File: src/rtl/pipe_ex_ls_if.sv
// EXU -> LSU pipeline handshake bundle. The master modport belongs to the
// side that drives the EXU inputs and consumes the LSU outputs. The slave
// modport is the pipeline register itself.
interface pipe_ex_ls_if #(
    parameter int CPU_WIDTH = 64,
    parameter int REG_AW    = 5,
    parameter int PC_W      = 64
);
    // EXU side (upstream)
    logic                 i_valid;
    logic                 o_ready;
    logic [PC_W-1:0]      i_pc;
    logic [CPU_WIDTH-1:0] i_exu_res;
    logic [CPU_WIDTH-1:0] i_regst;
    logic [2:0]           i_lsfunc3;
    logic                 i_lden;
    logic                 i_sten;
    logic                 i_rdwen;
    logic [REG_AW-1:0]    i_rdid;

    // LSU side (downstream)
    logic                 o_valid;
    logic                 i_ready;
    logic [PC_W-1:0]      o_pc;
    logic [CPU_WIDTH-1:0] o_addr;
    logic [CPU_WIDTH-1:0] o_regst;
    logic [2:0]           o_lsfunc3;
    logic                 o_lden;
    logic                 o_sten;
    logic                 o_rdwen;
    logic [REG_AW-1:0]    o_rdid;
    logic                 o_misalign;

    modport master (
        output i_valid, i_pc, i_exu_res, i_regst, i_lsfunc3,
               i_lden, i_sten, i_rdwen, i_rdid, i_ready,
        input  o_ready, o_valid, o_pc, o_addr, o_regst, o_lsfunc3,
               o_lden, o_sten, o_rdwen, o_rdid, o_misalign
    );

    modport slave (
        input  i_valid, i_pc, i_exu_res, i_regst, i_lsfunc3,
               i_lden, i_sten, i_rdwen, i_rdid, i_ready,
        output o_ready, o_valid, o_pc, o_addr, o_regst, o_lsfunc3,
               o_lden, o_sten, o_rdwen, o_rdid, o_misalign
    );
endinterface

File: src/rtl/pipe_ex_ls.sv
// EXU -> LSU pipeline register with a two-entry skid buffer. The main entry
// drives the outputs. The skid entry absorbs one instruction when the LSU
// stalls, which lets o_ready be a pure register output. Memory and
// write-back enables are gated on bubbles and on misaligned accesses.
module pipe_ex_ls #(
    parameter int CPU_WIDTH = 64,
    parameter int REG_AW    = 5,
    parameter int PC_W      = 64
) (
    input  logic               i_clk,
    input  logic               i_rst_n,
    input  logic               i_flush,
    pipe_ex_ls_if.slave        bus
);
    typedef struct packed {
        logic [PC_W-1:0]      pc;
        logic [CPU_WIDTH-1:0] addr;
        logic [CPU_WIDTH-1:0] regst;
        logic [2:0]           func3;
        logic                 lden;
        logic                 sten;
        logic                 rdwen;
        logic [REG_AW-1:0]    rdid;
        logic                 mis;
    } entry_t;

    entry_t r_main;
    entry_t r_skid;
    logic   r_main_v;
    logic   r_skid_v;

    logic   w_acc;
    logic   w_deq;
    logic   w_mis;
    entry_t w_in;

    // Handshakes. o_ready depends only on registered state.
    assign w_acc = bus.i_valid & ~r_skid_v;
    assign w_deq = r_main_v & bus.i_ready;

    // Misalignment of the incoming access, judged by its access size.
    always_comb begin
        // NOTE: default first so that every path assigns w_mis; otherwise a latch is inferred.
        w_mis = 1'b0;
        if (bus.i_lden | bus.i_sten) begin
            case (bus.i_lsfunc3[1:0])
                2'b01:   w_mis = bus.i_exu_res[0];
                2'b10:   w_mis = |bus.i_exu_res[1:0];
                2'b11:   w_mis = |bus.i_exu_res[2:0];
                default: w_mis = 1'b0;
            endcase
        end
    end

    // Pack the incoming instruction into an entry.
    always_comb begin
        w_in       = '0;
        w_in.pc    = bus.i_pc;
        w_in.addr  = bus.i_exu_res;
        w_in.regst = bus.i_regst;
        w_in.func3 = bus.i_lsfunc3;
        w_in.lden  = bus.i_lden;
        w_in.sten  = bus.i_sten;
        w_in.rdwen = bus.i_rdwen;
        w_in.rdid  = bus.i_rdid;
        w_in.mis   = w_mis;
    end

    // Main/skid entry update: flush beats capture, skid refills main first.
    always_ff @(posedge i_clk or negedge i_rst_n) begin
        if (!i_rst_n) begin
            // NOTE: data fields are reset too, so outputs read zero out of reset.
            r_main   <= '0;
            r_skid   <= '0;
            r_main_v <= 1'b0;
            r_skid_v <= 1'b0;
        end else if (i_flush) begin
            r_main_v <= 1'b0;
            r_skid_v <= 1'b0;
        end else if (r_skid_v) begin
            // Skid full means o_ready is low, so no accept can arrive here.
            if (w_deq) begin
                // NOTE: non-blocking assignments let the skid read its old value while main takes it.
                r_main   <= r_skid;
                r_skid_v <= 1'b0;
            end
        end else if (!r_main_v || w_deq) begin
            r_main_v <= w_acc;
            if (w_acc) begin
                r_main <= w_in;
            end
        end else if (w_acc) begin
            r_skid   <= w_in;
            r_skid_v <= 1'b1;
        end
    end

    // Outputs: data is held as is, and enables are qualified by valid and alignment.
    always_comb begin
        bus.o_valid    = r_main_v;
        bus.o_ready    = ~r_skid_v;
        bus.o_pc       = r_main.pc;
        bus.o_addr     = r_main.addr;
        bus.o_regst    = r_main.regst;
        bus.o_lsfunc3  = r_main.func3;
        bus.o_rdid     = r_main.rdid;
        bus.o_sten     = r_main_v & r_main.sten  & ~r_main.mis;
        bus.o_lden     = r_main_v & r_main.lden  & ~r_main.mis;
        bus.o_rdwen    = r_main_v & r_main.rdwen & ~r_main.mis;
        bus.o_misalign = r_main_v & r_main.mis;
    end
endmodule

File: src/flat_wrapper.sv
// flat-port wrapper written by rule: the top's interface ports become plain ports
module pipe_ex_ls_flat 
#(
    parameter int CPU_WIDTH = 64,
    parameter int REG_AW    = 5,
    parameter int PC_W      = 64
)
  (i_clk, i_rst_n, i_flush, bus_i_valid, bus_i_pc, bus_i_exu_res, bus_i_regst, bus_i_lsfunc3, bus_i_lden, bus_i_sten, bus_i_rdwen, bus_i_rdid, bus_i_ready, bus_o_ready, bus_o_valid, bus_o_pc, bus_o_addr, bus_o_regst, bus_o_lsfunc3, bus_o_lden, bus_o_sten, bus_o_rdwen, bus_o_rdid, bus_o_misalign);
  pipe_ex_ls_if #(.CPU_WIDTH(CPU_WIDTH), .REG_AW(REG_AW), .PC_W(PC_W)) bus_i ();
  input  logic i_clk;
  input  logic i_rst_n;
  input  logic i_flush;
  input wire logic [$bits(bus_i.i_valid)-1:0] bus_i_valid;
  input wire logic [$bits(bus_i.i_pc)-1:0] bus_i_pc;
  input wire logic [$bits(bus_i.i_exu_res)-1:0] bus_i_exu_res;
  input wire logic [$bits(bus_i.i_regst)-1:0] bus_i_regst;
  input wire logic [$bits(bus_i.i_lsfunc3)-1:0] bus_i_lsfunc3;
  input wire logic [$bits(bus_i.i_lden)-1:0] bus_i_lden;
  input wire logic [$bits(bus_i.i_sten)-1:0] bus_i_sten;
  input wire logic [$bits(bus_i.i_rdwen)-1:0] bus_i_rdwen;
  input wire logic [$bits(bus_i.i_rdid)-1:0] bus_i_rdid;
  input wire logic [$bits(bus_i.i_ready)-1:0] bus_i_ready;
  output wire logic [$bits(bus_i.o_ready)-1:0] bus_o_ready;
  output wire logic [$bits(bus_i.o_valid)-1:0] bus_o_valid;
  output wire logic [$bits(bus_i.o_pc)-1:0] bus_o_pc;
  output wire logic [$bits(bus_i.o_addr)-1:0] bus_o_addr;
  output wire logic [$bits(bus_i.o_regst)-1:0] bus_o_regst;
  output wire logic [$bits(bus_i.o_lsfunc3)-1:0] bus_o_lsfunc3;
  output wire logic [$bits(bus_i.o_lden)-1:0] bus_o_lden;
  output wire logic [$bits(bus_i.o_sten)-1:0] bus_o_sten;
  output wire logic [$bits(bus_i.o_rdwen)-1:0] bus_o_rdwen;
  output wire logic [$bits(bus_i.o_rdid)-1:0] bus_o_rdid;
  output wire logic [$bits(bus_i.o_misalign)-1:0] bus_o_misalign;
  assign bus_i.i_valid = bus_i_valid;
  assign bus_i.i_pc = bus_i_pc;
  assign bus_i.i_exu_res = bus_i_exu_res;
  assign bus_i.i_regst = bus_i_regst;
  assign bus_i.i_lsfunc3 = bus_i_lsfunc3;
  assign bus_i.i_lden = bus_i_lden;
  assign bus_i.i_sten = bus_i_sten;
  assign bus_i.i_rdwen = bus_i_rdwen;
  assign bus_i.i_rdid = bus_i_rdid;
  assign bus_i.i_ready = bus_i_ready;
  assign bus_o_ready = bus_i.o_ready;
  assign bus_o_valid = bus_i.o_valid;
  assign bus_o_pc = bus_i.o_pc;
  assign bus_o_addr = bus_i.o_addr;
  assign bus_o_regst = bus_i.o_regst;
  assign bus_o_lsfunc3 = bus_i.o_lsfunc3;
  assign bus_o_lden = bus_i.o_lden;
  assign bus_o_sten = bus_i.o_sten;
  assign bus_o_rdwen = bus_i.o_rdwen;
  assign bus_o_rdid = bus_i.o_rdid;
  assign bus_o_misalign = bus_i.o_misalign;
  pipe_ex_ls #(.CPU_WIDTH(CPU_WIDTH), .REG_AW(REG_AW), .PC_W(PC_W)) u_core (.i_clk(i_clk), .i_rst_n(i_rst_n), .i_flush(i_flush), .bus(bus_i));
endmodule
File: config.mk
export PLATFORM = ihp-sg13g2
export DESIGN_NAME = pipe_ex_ls_flat
export DESIGN_NICKNAME = d
export VERILOG_FILES = /design/src/rtl/pipe_ex_ls_if.sv /design/src/rtl/pipe_ex_ls.sv /design/src/flat_wrapper.sv
export SDC_FILE = /design/constraint.sdc
export NUM_CORES = 1
export LEC_CHECK = 0
export BUFFER_PORTS_ARGS = -buffer_cell sg13g2_buf_4
export CAP_MARGIN = 15
export CORE_AREA = 18 18 259 262
export CTS_CLUSTER_SIZE = 6
export DETAILED_ROUTE_END_ITERATION = 8
export DIE_AREA = 0 0 277 280
export HOLD_SLACK_MARGIN = 0.06
export PLACE_DENSITY = 0.88
export REMOVE_ABC_BUFFERS = 1
export SYNTH_ARGS = -nofsm -noshare
export SYNTH_HDL_FRONTEND = slang
export SYNTH_SLANG_ARGS = --single-unit
File: constraint.sdc
create_clock -name i_clk -period 1.9 [get_ports i_clk]
set_clock_uncertainty 0.15 [all_clocks]
set_input_delay 0.095 -clock i_clk [delete_from_list [all_inputs] [get_ports i_clk]]
set_output_delay 0.095 -clock i_clk [all_outputs]
set_load 0.03 [all_outputs]
==> results of run 1 <==
cells in the mapped netlist (all sizes together):
cell type,count,area [um^2]
a21oi,408,3700
a221oi,2,29.0
a22oi,2,21.7
and2,207,1880
buf,316,3310
dfrbpq,410,20100
inv,3,18.1
mux2,202,3670
nand2,5,36.3
nand4,1,10.9
nor2,208,1510
nor2b,1,9.07
o21ai,5,45.4
or2,1,9.07
worst max-delay path: cells and delay by family, from the launching register on:
family	cells	cell delay, ps
AOI/OAI and AO/OA	1	90
buffers and inverters	5	1120
DFF	1	230
and+or+nand+nor	2	110
final timing paths:
| kind | end | slack, ps | start |
|---|---|---|---|
| setup / recovery | u_core.bus.o_valid$_DFFE_PN0P_ | 90 | u_core.r_skid_v$_DFF_PN0_ |
| hold / removal | u_core.r_skid[45]$_DFFE_PN0P_ | 120 | bus_i_regst[33] |
| setup reg to reg | u_core.bus.o_valid$_DFFE_PN0P_ | 90 | u_core.r_skid_v$_DFF_PN0_ |
| hold reg to reg | u_core.r_skid[0]$_DFFE_PN0P_ | 150 | u_core.r_skid[0]$_DFFE_PN0P_ |
| max in group asynchronous | u_core.bus.o_addr[23]$_DFFE_PN0P_ | 640 | i_rst_n |
| min in group asynchronous | u_core.r_skid[158]$_DFFE_PN0P_ | 360 | i_rst_n |
stage by stage:
step	worst slack (ps)	total power (uW)	util (%)	instances
6_report	86.5	30700	80.7	2451
5_1_grt	2.30	31400	80.7	2451
3_5_place_dp	262	19500	67.2	2141
4_1_cts	15.3	30200	80.7	2451
2_1_floorplan	-14330	17800	-	1455
3_3_place_gp	305	19300	67.2	2141
routing by layer:
| layer | GRT usage (%) | share of wire, % |
|---|---|---|
| Metal5 | 0 | 0.039 |
| Metal4 | 1.88 | 9.4 |
| Metal3 | 20.0 | 38 |
| Metal2 | 43.3 | 53 |
logic make-up (layout without fill, tap and decap cells):
| kind of cell | Yosys count | count (layout) | share of synthesized area (%) |
|---|---|---|---|
| compound gates | 417 | 417 | 11.1 |
| buf+inv | 319 | 999 | 9.69 |
| flops | 410 | 410 | 58.5 |
| mux | 202 | 202 | 10.7 |
| simple gates | 423 | 423 | 10.1 |
where the power goes:
group | internal (uW) | switching, uW
combinational | 2330 | 2550
sequential | 14300 | 944
clock | 7360 | 3200
flip-flops by register name (all words and copies together), names as in the netlist:
register              count
u_core.r_skid           204
u_core.bus.o_addr        64
u_core.bus.o_pc          64
u_core.bus.o_regst       64
u_core.bus.o_rdid         5
u_core.r_main             4
u_core.bus.o_lsfunc3      3
u_core.bus.o_valid        1
u_core.r_skid_v           1
layout make-up:
class	instances	area (um^2)	share of cell area, %
flip-flops and latches	410	20100	42.8
repair buffers	898	11500	24.6
multi-input cells	1042	10900	23.3
clock buffers	97	4380	9.33
inverters	3	18.1	0.0387
clock inverters	1	10.9	0.0232
what timing repair did:
item | 4_1_cts | 5_1_grt
hold buffers | 212 | 0
hold endpoints to repair | 428 | 0
endpoints found under the setup margin | 1 | 2
gates resized for setup | 1 | 4
==> summary.md, run 1 <==
| Metric | Value |
|---|---|
| Outcome | complete, but fails checks |
| Violated checks | fanout limit |
| Number of fill cells in the layout | about 1600 |
| Fin crit period | approximately 1800 ps |
| Worst Path Required | slightly above 2000 ps |
| Maximum vdd drop | between 10 and 15 mV |
| Least-Margin Pin Slew | 299 ps |
| Slew Viols, Final | 0 |
| Initial antenna violation count | 0 |
| Vias in the first global route | 16534 |
| Worst path cell trace | inv_2, buf_4, buf_2, nand2_1, a22oi_1, dlygate4sd3_1, nor2_1, dlygate4sd3_1 |
| CTS root buf | buf_8 |
| Max-slew headroom | roughly nine tenths |
| Layout Area Growth over Synthesis | 36.7% |
| Global Route Usage Sum | around 16% |
| Largest net degree at the start of global routing | 17 |
| Cell depth of the worst hold path | 3 |
| Worst-Skew Late Latency | ~400 ps |
| CP Launch Type | flip-flop |
| Initial Utilization | a little under 60% |
| FF+latch count, synth | around 400 |
| # Post-CTS Setup Buffers | 0 |
| Synthesis warning total | 1 |
| Arrival @ worst endpoint | 1940 ps |
| Antenna Nets Post-Route | 0 |
| CTS tree | done |
| Wire length on Metal3 | about 35000 um |
| CORE AREA | 58200 um^2 |
| Commonest non-fill, non-tap cell in the layout | buf_4 |
| TritonRoute pass-1 iters | 5 |
| Post-Synthesis Cells | between 1500 and 2000 |
| Nets | approximately 2600 |
| Mapped Area | roughly 34000 um^2 |
| Hold Slack | 122 ps |
| CTS sink cnt | about 400 |
| Most frequent cells in the layout | buf_4, dfrbpq_1, a21oi_1 |
| Hold Crit Class | in2reg |
| Gr ovfl total | 0 |
| Netlist cell types | 19 |
| Final wirelength | ~94000 um |
| Site Rows | 64 |
| Fmax | 551 MHz |
| Layout cell share with drive strength beyond 1 | approximately 22% |
| Tapcell count | 0 |
| CP Capture Type | flip-flop |
| I/O pins | 414 |
| Max clock buf depth | 3 |
| Critical path's most frequent cell | dlygate4sd3_1 |
| H-tree levels | 4 |
| Final Hold Fails | 0 |
| Worst setup path class | reg2reg |
| Placed cell areas | around 39000 um^2 |
| ANT cells | 0 |
| Via count | between 15000 and 20000 |
| Iter 0 DRT Violations | ~1500 |
| CP Max Fanout | 8 |
| Die Wd | roughly 280 um |
| Sequential area share after synthesis | about three fifths |
| Unrepaired setup endpoints after global routing | no |
| Metal2 Wirelength | 49600 um |
| Die ar. | 77600 um^2 |
| Total of max-cap violations | 0 |
| Final period utilization | ~95% |
| Worst r2r path cells | 8 |
| Number of port buffers | about 410 |
| DP Wirelength | between 50000 and 60000 um |
| Vert. Die Dim | between 200 and 300 um |
| Routed len/inst | about 38 um |
| Pwr dens | 655 nW/um^2 |
| Metal4 routed WL | between 8000 and 9000 um |
| Syn avg cell area | between 15 and 20 um^2 |
| RD Place Congestion | around 0.56 |
| Vias per cell | roughly 6.9 |
| Max-fanout violation count | 1 |
| Number of CTS-inserted buffers | 86 |
| Global-route wire length before repair | ~140000 um |
| CP max stage delay | between 300 and 400 ps |
| Crit-path slowest cell | dlygate4sd3_1 |
| Static leakage power | between 1 and 1.5 uW |
| Reg clk slew, reported paths | ~20 ps |
| Total Neg Setup Slack | 0 ps |
| DRC | 0 |
| Setup violators final | 0 |
| Post-route cell area | 46900 um^2 |
Power figures use the tool's default switching activity.
==> inputs of run 2 (changes only) <==
- CTS_BUF_LIST: unset -> sg13g2_buf_4 sg13g2_buf_8 sg13g2_buf_16
- GPL_TIMING_DRIVEN: unset -> 0
==> run 2 against run 1 <==
Against the previous run:
- the run still ends with fanout limit unresolved
- via count up 4.8%
- fmax down 4.2%
- non-clock buffer count fell by 31
- largest cell class unchanged
- sequential share of layout area is 0.93 points lower
- cell count fell by 1.3%
- critical path depth increased by 4
- sequential cell count unchanged
- clock power barely moved
- global-route usage is 1.4 points higher
==> summary.md, run 2 (synthesis gave the netlist of run 1 again) <==
| Metric | Value |
|---|---|
| Outcome | complete, but fails checks (unchanged) |
| Violated checks | fanout limit (unchanged) |
| Max-fanout violation count | 1 (unchanged) |
| Reg with most FFs | u_core.r_skid (unchanged) |
| Largest net degree at the start of global routing | 17 (unchanged) |
| CP Capture Type | flip-flop (unchanged) |
| CTS sink cnt | 410 (unchanged) |
| Most frequent cells in the layout | buf_4, dfrbpq_1, a21oi_1 (unchanged) |
| CORE AREA | 58200 um^2 (unchanged) |
| Pwr dens | 651 nW/um^2 (was 655 nW/um^2) |
| Iter 0 DRT Violations | 1733 (was 1468) |
| Gr ovfl total | 0 (unchanged) |
| I/O pins | 414 (unchanged) |
| Final wirelength | 107000 um (was 93700 um) |
| Psw | 7080 uW (was 6700 uW) |
| Layout Area Growth over Synthesis | 39.8% (was 36.7%) |
| Worst r2r src | u_core.r_skid_v$_DFF_PN0_ (unchanged) |
| Fin util | 82.5% (was 80.7%) |
| Maximum vdd drop | 9.61 mV (was 10.8 mV) |
| Worst setup path class | reg2reg (unchanged) |
| Arrival @ worst endpoint | 2010 ps (was 1940 ps) |
| Site Rows | 64 (unchanged) |
| Tapcell count | 0 (unchanged) |
| DP Wirelength | 59500 um (was 56200 um) |
| CTS tree | done (unchanged) |
| Commonest non-fill, non-tap cell in the layout | buf_4 (unchanged) |
| Via count | 17672 (was 16865) |
| Global Route Usage Sum | 17.0% (was 15.5%) |
| Switching Share | 22.7% (was 21.8%) |
| Worst r2r path cells | 12 (was 8) |
| Die Wd | 277 um (unchanged) |
| Wire length on Metal3 | 40400 um (was 35300 um) |
| Vias in the first global route | 17232 (was 16534) |
| Max-slew headroom | 88.3% (was 88.1%) |
| Max clock buf depth | 3 (unchanged) |
| Antenna Nets Post-Route | 0 (unchanged) |
| Worst-Skew Late Latency | 390 ps (was 400 ps) |
| Hold Crit Class | in2reg (unchanged) |
| Unrepaired setup endpoints after global routing | yes (was no) |
| Clock Power Share | 34.3% (was 34.4%) |
| Fmax | 528 MHz (was 551 MHz) |
| Hold Slack | 114 ps (was 122 ps) |
| Worst Path Required | 2020 ps (about the same) |
| Crit path launch | u_core.r_skid_v$_DFF_PN0_ (unchanged) |
| Initial antenna violation count | 0 (unchanged) |
| Min-delay src | i_flush (was bus_i_regst[33]) |
| Least-Margin Pin Slew | 294 ps (was 299 ps) |
| Pint | 24200 uW (was 24000 uW) |
| Sequential share of power | 49.0% (was 49.7%) |
| Global-route wire length before repair | 149000 um (was 137000 um) |
| H-tree levels | 4 (unchanged) |
| Number of CTS-inserted buffers | 86 (unchanged) |
| Static leakage power | 1.27 uW (was 1.29 uW) |
| Combinational group share of total power | 16.7% (was 15.9%) |
| Cell depth of the worst hold path | 3 (unchanged) |
| Metal4 routed WL | 12200 um (was 8770 um) |
| Reg clk slew, reported paths | 20 ps (about the same) |
| Total of max-cap violations | 0 (unchanged) |
| Initial Utilization | 59.0% (unchanged) |
| Slew Viols, Final | 0 (unchanged) |
| Setup violators final | 0 (unchanged) |
| CP Max Fanout | 8 (unchanged) |
| Final Hold Fails | 0 (unchanged) |
| Fin crit period | 1890 ps (was 1810 ps) |
| Routed len/inst | 44.2 um (was 38.2 um) |
| Final period utilization | 99.6% (was 95.4%) |
| Number of port buffers | 413 (unchanged) |
| CP Launch Type | flip-flop (unchanged) |
| Number of fill cells in the layout | 1536 (was 1629) |
| Max reg flops | 204 (unchanged) |
| Metal2 Wirelength | 54200 um (was 49600 um) |
| Hold Path Sink | u_core.bus.o_valid$_DFFE_PN0P_ (was u_core.r_skid[45]$_DFFE_PN0P_) |
| Layout cell share with drive strength beyond 1 | 26.5% (was 21.8%) |
| Vert. Die Dim | 280 um (unchanged) |
| Die ar. | 77600 um^2 (unchanged) |
| R2R setup slack | 7 ps (was 90 ps) |
| Nets | 2618 (was 2649) |
| ANT cells | 0 (unchanged) |
| Vias per cell | 7.30 (was 6.88) |
| RD Place Congestion | 0.565 (was 0.561) |
| CTS root buf | buf_8 (unchanged) |
| Final Non-Filler Cells | 2420 (was 2451) |
| DRC | 0 (unchanged) |
| RR Endpoint | u_core.r_skid[94]$_DFFE_PN0P_ (was u_core.bus.o_valid$_DFFE_PN0P_) |
| TritonRoute pass-1 iters | 4 (was 5) |
| Placed cells | 2112 (was 2141) |
-- run 2: what timing repair did --
action | 4_1_cts | 5_1_grt
hold buffers | 209 | 0
endpoints found under the setup margin | 411 | 307
resized for setup | 170 | 93
setup buffers | 3 | 0
pin swaps | 2 | 2
hold endpoints to repair | 410 | 0
-- run 2: layer usage --
metal	track usage [%]	vias to the layer above	share of wire (%)
Metal4	2.89	20	11
Metal5	0	-	0.10
Metal2	45.9	8881	51
Metal3	22.2	1354	38
Metal1	-	7417	-
-- run 2: layout make-up --
cell class / count / area, um^2 / area share, %
Clock inverter: 1 / 10.9 / 0.0227
Clock buffer: 97 / 4380 / 9.13
Inverter: 3 / 29.0 / 0.0605
Sequential cell: 410 / 20100 / 41.9
Multi-Input combinational cell: 1042 / 11000 / 23.0
Timing Repair Buffer: 867 / 12400 / 25.9
-- run 2: power groups by stage --
stage | Sequential, uW | Combinational, uW | Clock, uW
after global placement | 15300 | 5030 | 0
final | 15300 | 5220 | 10700
after CTS | 15100 | 4780 | 10400
after floorplan | 15900 | 1920 | 0
after global routing | 15400 | 5480 | 11000
after detailed placement | 15100 | 4340 | 0
-- run 2: how the worst max path moves through the flow --
stage                                        endpoint  slack, ps  cells after the start
finish                  u_core.r_skid[94]$_DFFE_PN0P_          7                     12
global route           u_core.r_skid[198]$_DFFE_PN0P_        -60                     12
CTS                 u_core.bus.o_addr[56]$_DFFE_PN0P_        -20                     15
detailed placement      u_core.r_skid[15]$_DFFE_PN0P_      -1360                     13
global placement    u_core.bus.o_regst[4]$_DFFE_PN0P_     -25220                      3
floorplan            u_core.bus.o_addr[0]$_DFFE_PN0P_     -14330                      3
-- run 2: critical path, cell delays in order, from the launching register on --
cell,delay [ps]
dfrbpq_2,210
buf_8,90
buf_8,80
inv_8,40
buf_16,70
buf_8,80
buf_8,80
nand4_1,170
buf_4,150
buf_2,120
buf_1,150
buf_2,190
mux2_1,170
-- run 2: stage by stage --
step	instance area (um^2)	TNS, ps	setup WS [ps]	power, uW
2_1_floorplan	31000	-5238770	-14330	17800
3_3_place_gp	37000	-9814610	-25220	20300
3_5_place_dp	38800	-401460	-1360	19500
4_1_cts	47300	-144	-24.6	30300
5_1_grt	48000	-1010	-58.7	31800
6_report	48000	0	7.06	31200
==> inputs of run 3 (changes only) <==
- PLACE_DENSITY: 0.88 -> 0.95
==> run 3 against run 2 <==
Against the previous run:
- the run ends with fanout limit, setup timing unresolved
- die area is the same
- worst hold slack about the same
- worst setup slack worse by 20 ps
- clock-buffer cell count did not move
==> summary.md, run 3 (synthesis gave the netlist of run 1 again) <==
| Metric | Value |
|---|---|
| CTS sink cnt | 410 (unchanged) |
| Tapcell count | 0 (unchanged) |
| Min-delay src | i_flush (unchanged) |
| Hold Crit Class | in2reg (unchanged) |
| CP Launch Type | primary input (was flip-flop) |
| Final wirelength | 114000 um (was 107000 um) |
| Worst r2r src | u_core.r_skid_v$_DFF_PN0_ (unchanged) |
| I/O pins | 414 (unchanged) |
| Largest net degree at the start of global routing | 17 (unchanged) |
| Worst setup path class | in2async (was reg2reg) |
| Static leakage power | 1.26 uW (was 1.27 uW) |
| Metal2 Wirelength | 55500 um (was 54200 um) |
| CTS root buf | buf_8 (unchanged) |
| Iter 0 DRT Violations | 1879 (was 1733) |
| Die Wd | 277 um (unchanged) |
| Fin util | 83.5% (was 82.5%) |
| Worst-Skew Late Latency | 390 ps (about the same) |
| Wire length on Metal3 | 43500 um (was 40400 um) |
| CORE AREA | 58200 um^2 (unchanged) |
| DP Wirelength | 61900 um (was 59500 um) |
| Antenna Nets Post-Route | 0 (unchanged) |
| Pwr dens | 650 nW/um^2 (was 651 nW/um^2) |
| DRC | 0 (unchanged) |
| Final Non-Filler Cells | 2422 (was 2420) |
| Arrival @ worst endpoint | 1950 ps (was 2010 ps) |
| Fin crit period | 1910 ps (was 1890 ps) |
| Max-slew headroom | 87.7% (was 88.3%) |
| Slew Viols, Final | 0 (unchanged) |
| Number of port buffers | 413 (unchanged) |
| Initial antenna violation count | 0 (unchanged) |
| Violated checks | fanout limit, setup timing (was fanout limit) |
| Initial Utilization | 59.0% (unchanged) |
| Die ar. | 77600 um^2 (unchanged) |
| Maximum vdd drop | 8.20 mV (was 9.61 mV) |
| Least-Margin Pin Slew | 309 ps (was 294 ps) |
| CP Max Fanout | 8 (unchanged) |
| Pre-CTS setup slack | -1460 ps (was -1360 ps) |
| Vias in the first global route | 17636 (was 17232) |
| Outcome | complete, but fails checks (unchanged) |
| CP Capture Type | asynchronous set/reset pin (was flip-flop) |
| Fmax | 523 MHz (was 528 MHz) |
| Vias per cell | 7.50 (was 7.30) |
| Layout cell share with drive strength beyond 1 | 28.0% (was 26.5%) |
| Reg with most FFs | u_core.r_skid (unchanged) |
| Global Route Usage Sum | 17.7% (was 17.0%) |
| Power Total | 31600 uW (was 31200 uW) |
| Hold Slack | 114 ps (about the same) |
| Vert. Die Dim | 280 um (unchanged) |
| Via count | 18161 (was 17672) |
| Setup violators final | 8 (was 0) |
| Layout Area Growth over Synthesis | 41.5% (was 39.8%) |
| Reg clk slew, reported paths | 20 ps (about the same) |
| Commonest non-fill, non-tap cell in the layout | buf_4 (unchanged) |
| Max-fanout violation count | 1 (unchanged) |
| Final Hold Fails | 0 (unchanged) |
| Metal4 routed WL | 15100 um (was 12200 um) |
| Site Rows | 64 (unchanged) |
| Max reg flops | 204 (unchanged) |
| Number of fill cells in the layout | 1439 (was 1536) |
| TritonRoute pass-1 iters | 5 (was 4) |
| Nets | 2620 (was 2618) |
| Routed len/inst | 47.2 um (was 44.2 um) |
| H-tree levels | 4 (unchanged) |
| Number of CTS-inserted buffers | 86 (unchanged) |
| CTS tree | done (unchanged) |
| RD Place Congestion | 0.567 (was 0.565) |
| Global-route wire length before repair | 154000 um (was 149000 um) |
| Crit path launch | i_rst_n (was u_core.r_skid_v$_DFF_PN0_) |
| Most frequent cells in the layout | buf_4, dfrbpq_1, a21oi_1 (unchanged) |
| Final period utilization | 101% (was 99.6%) |
| Placed cells | 2113 (was 2112) |
| Worst Path Required | 1940 ps (was 2020 ps) |
| Final WS setup | -13.1 ps (was 7.06 ps) |
| Gr ovfl total | 0 (unchanged) |
| ANT cells | 0 (unchanged) |
| Total of max-cap violations | 0 (unchanged) |
| Max clock buf depth | 3 (unchanged) |
## run 3: changes by cell type in the layout (fill, tap and decap cells not counted), sizes merged
cell,previous run,this run
buf,755,757
## run 3: report_power, final
| group | switching, uW | internal [uW] |
|---|---|---|
| clock network | 3390 | 7360 |
| logic | 2890 | 2550 |
| registers | 1050 | 14300 |
## run 3: worst max-delay path, cell delays in order
cell   delay (ps)
buf_4          70
buf_1         220
buf_1         300
buf_1         300
buf_1         310
buf_1         310
buf_1         330
## run 3: through the flow
| step | setup TNS [ps] | cell area (um^2) |
|---|---|---|
| 2_1_floorplan | -5238770 | 31000 |
| 3_3_place_gp | -9760900 | 37000 |
| 3_5_place_dp | -462400 | 38800 |
| 4_1_cts | 0 | 47600 |
| 5_1_grt | -860 | 48600 |
| 6_report | -97.2 | 48600 |
## run 3: metal layers
| metal | share of wire, % | track usage [%] |
|---|---|---|
| Metal5 | 0.17 | 0.00444 |
| Metal3 | 38 | 23.5 |
| Metal2 | 49 | 46.9 |
| Metal4 | 13 | 3.66 |
## run 3: worst paths after layout
kind / cells past startpoint / to / slack, ps
max: 7 / u_core.bus.o_addr[35]$_DFFE_PN0P_ / -10
min: 3 / u_core.bus.o_valid$_DFFE_PN0P_ / 110
max reg2reg: 15 / u_core.bus.o_addr[15]$_DFFE_PN0P_ / 10
min reg2reg: 2 / u_core.bus.o_regst[38]$_DFFE_PN0P_ / 150
max in group i_clk: 15 / u_core.bus.o_addr[15]$_DFFE_PN0P_ / 10
min in group asynchronous: 3 / u_core.r_skid[203]$_DFFE_PN0P_ / 150
## run 3: area by class of cell
class	instances	area [um^2]	area share, %
sequential	410	20100	41.3
timing repair buffer	869	12900	26.5
multi-input combinational	1042	11200	23.1
clock buffer	97	4380	9.01
inverter	3	29.0	0.0598
clock inverter	1	10.9	0.0224
## run 3: repair_timing
action | 4_1_cts | 5_1_grt
setup endpoints to repair | 411 | 272
setup buffers | 4 | 0
hold endpoints to repair | 410 | 0
hold buffers | 209 | 0
resized for setup | 215 | 115
pin swaps | 2 | 1
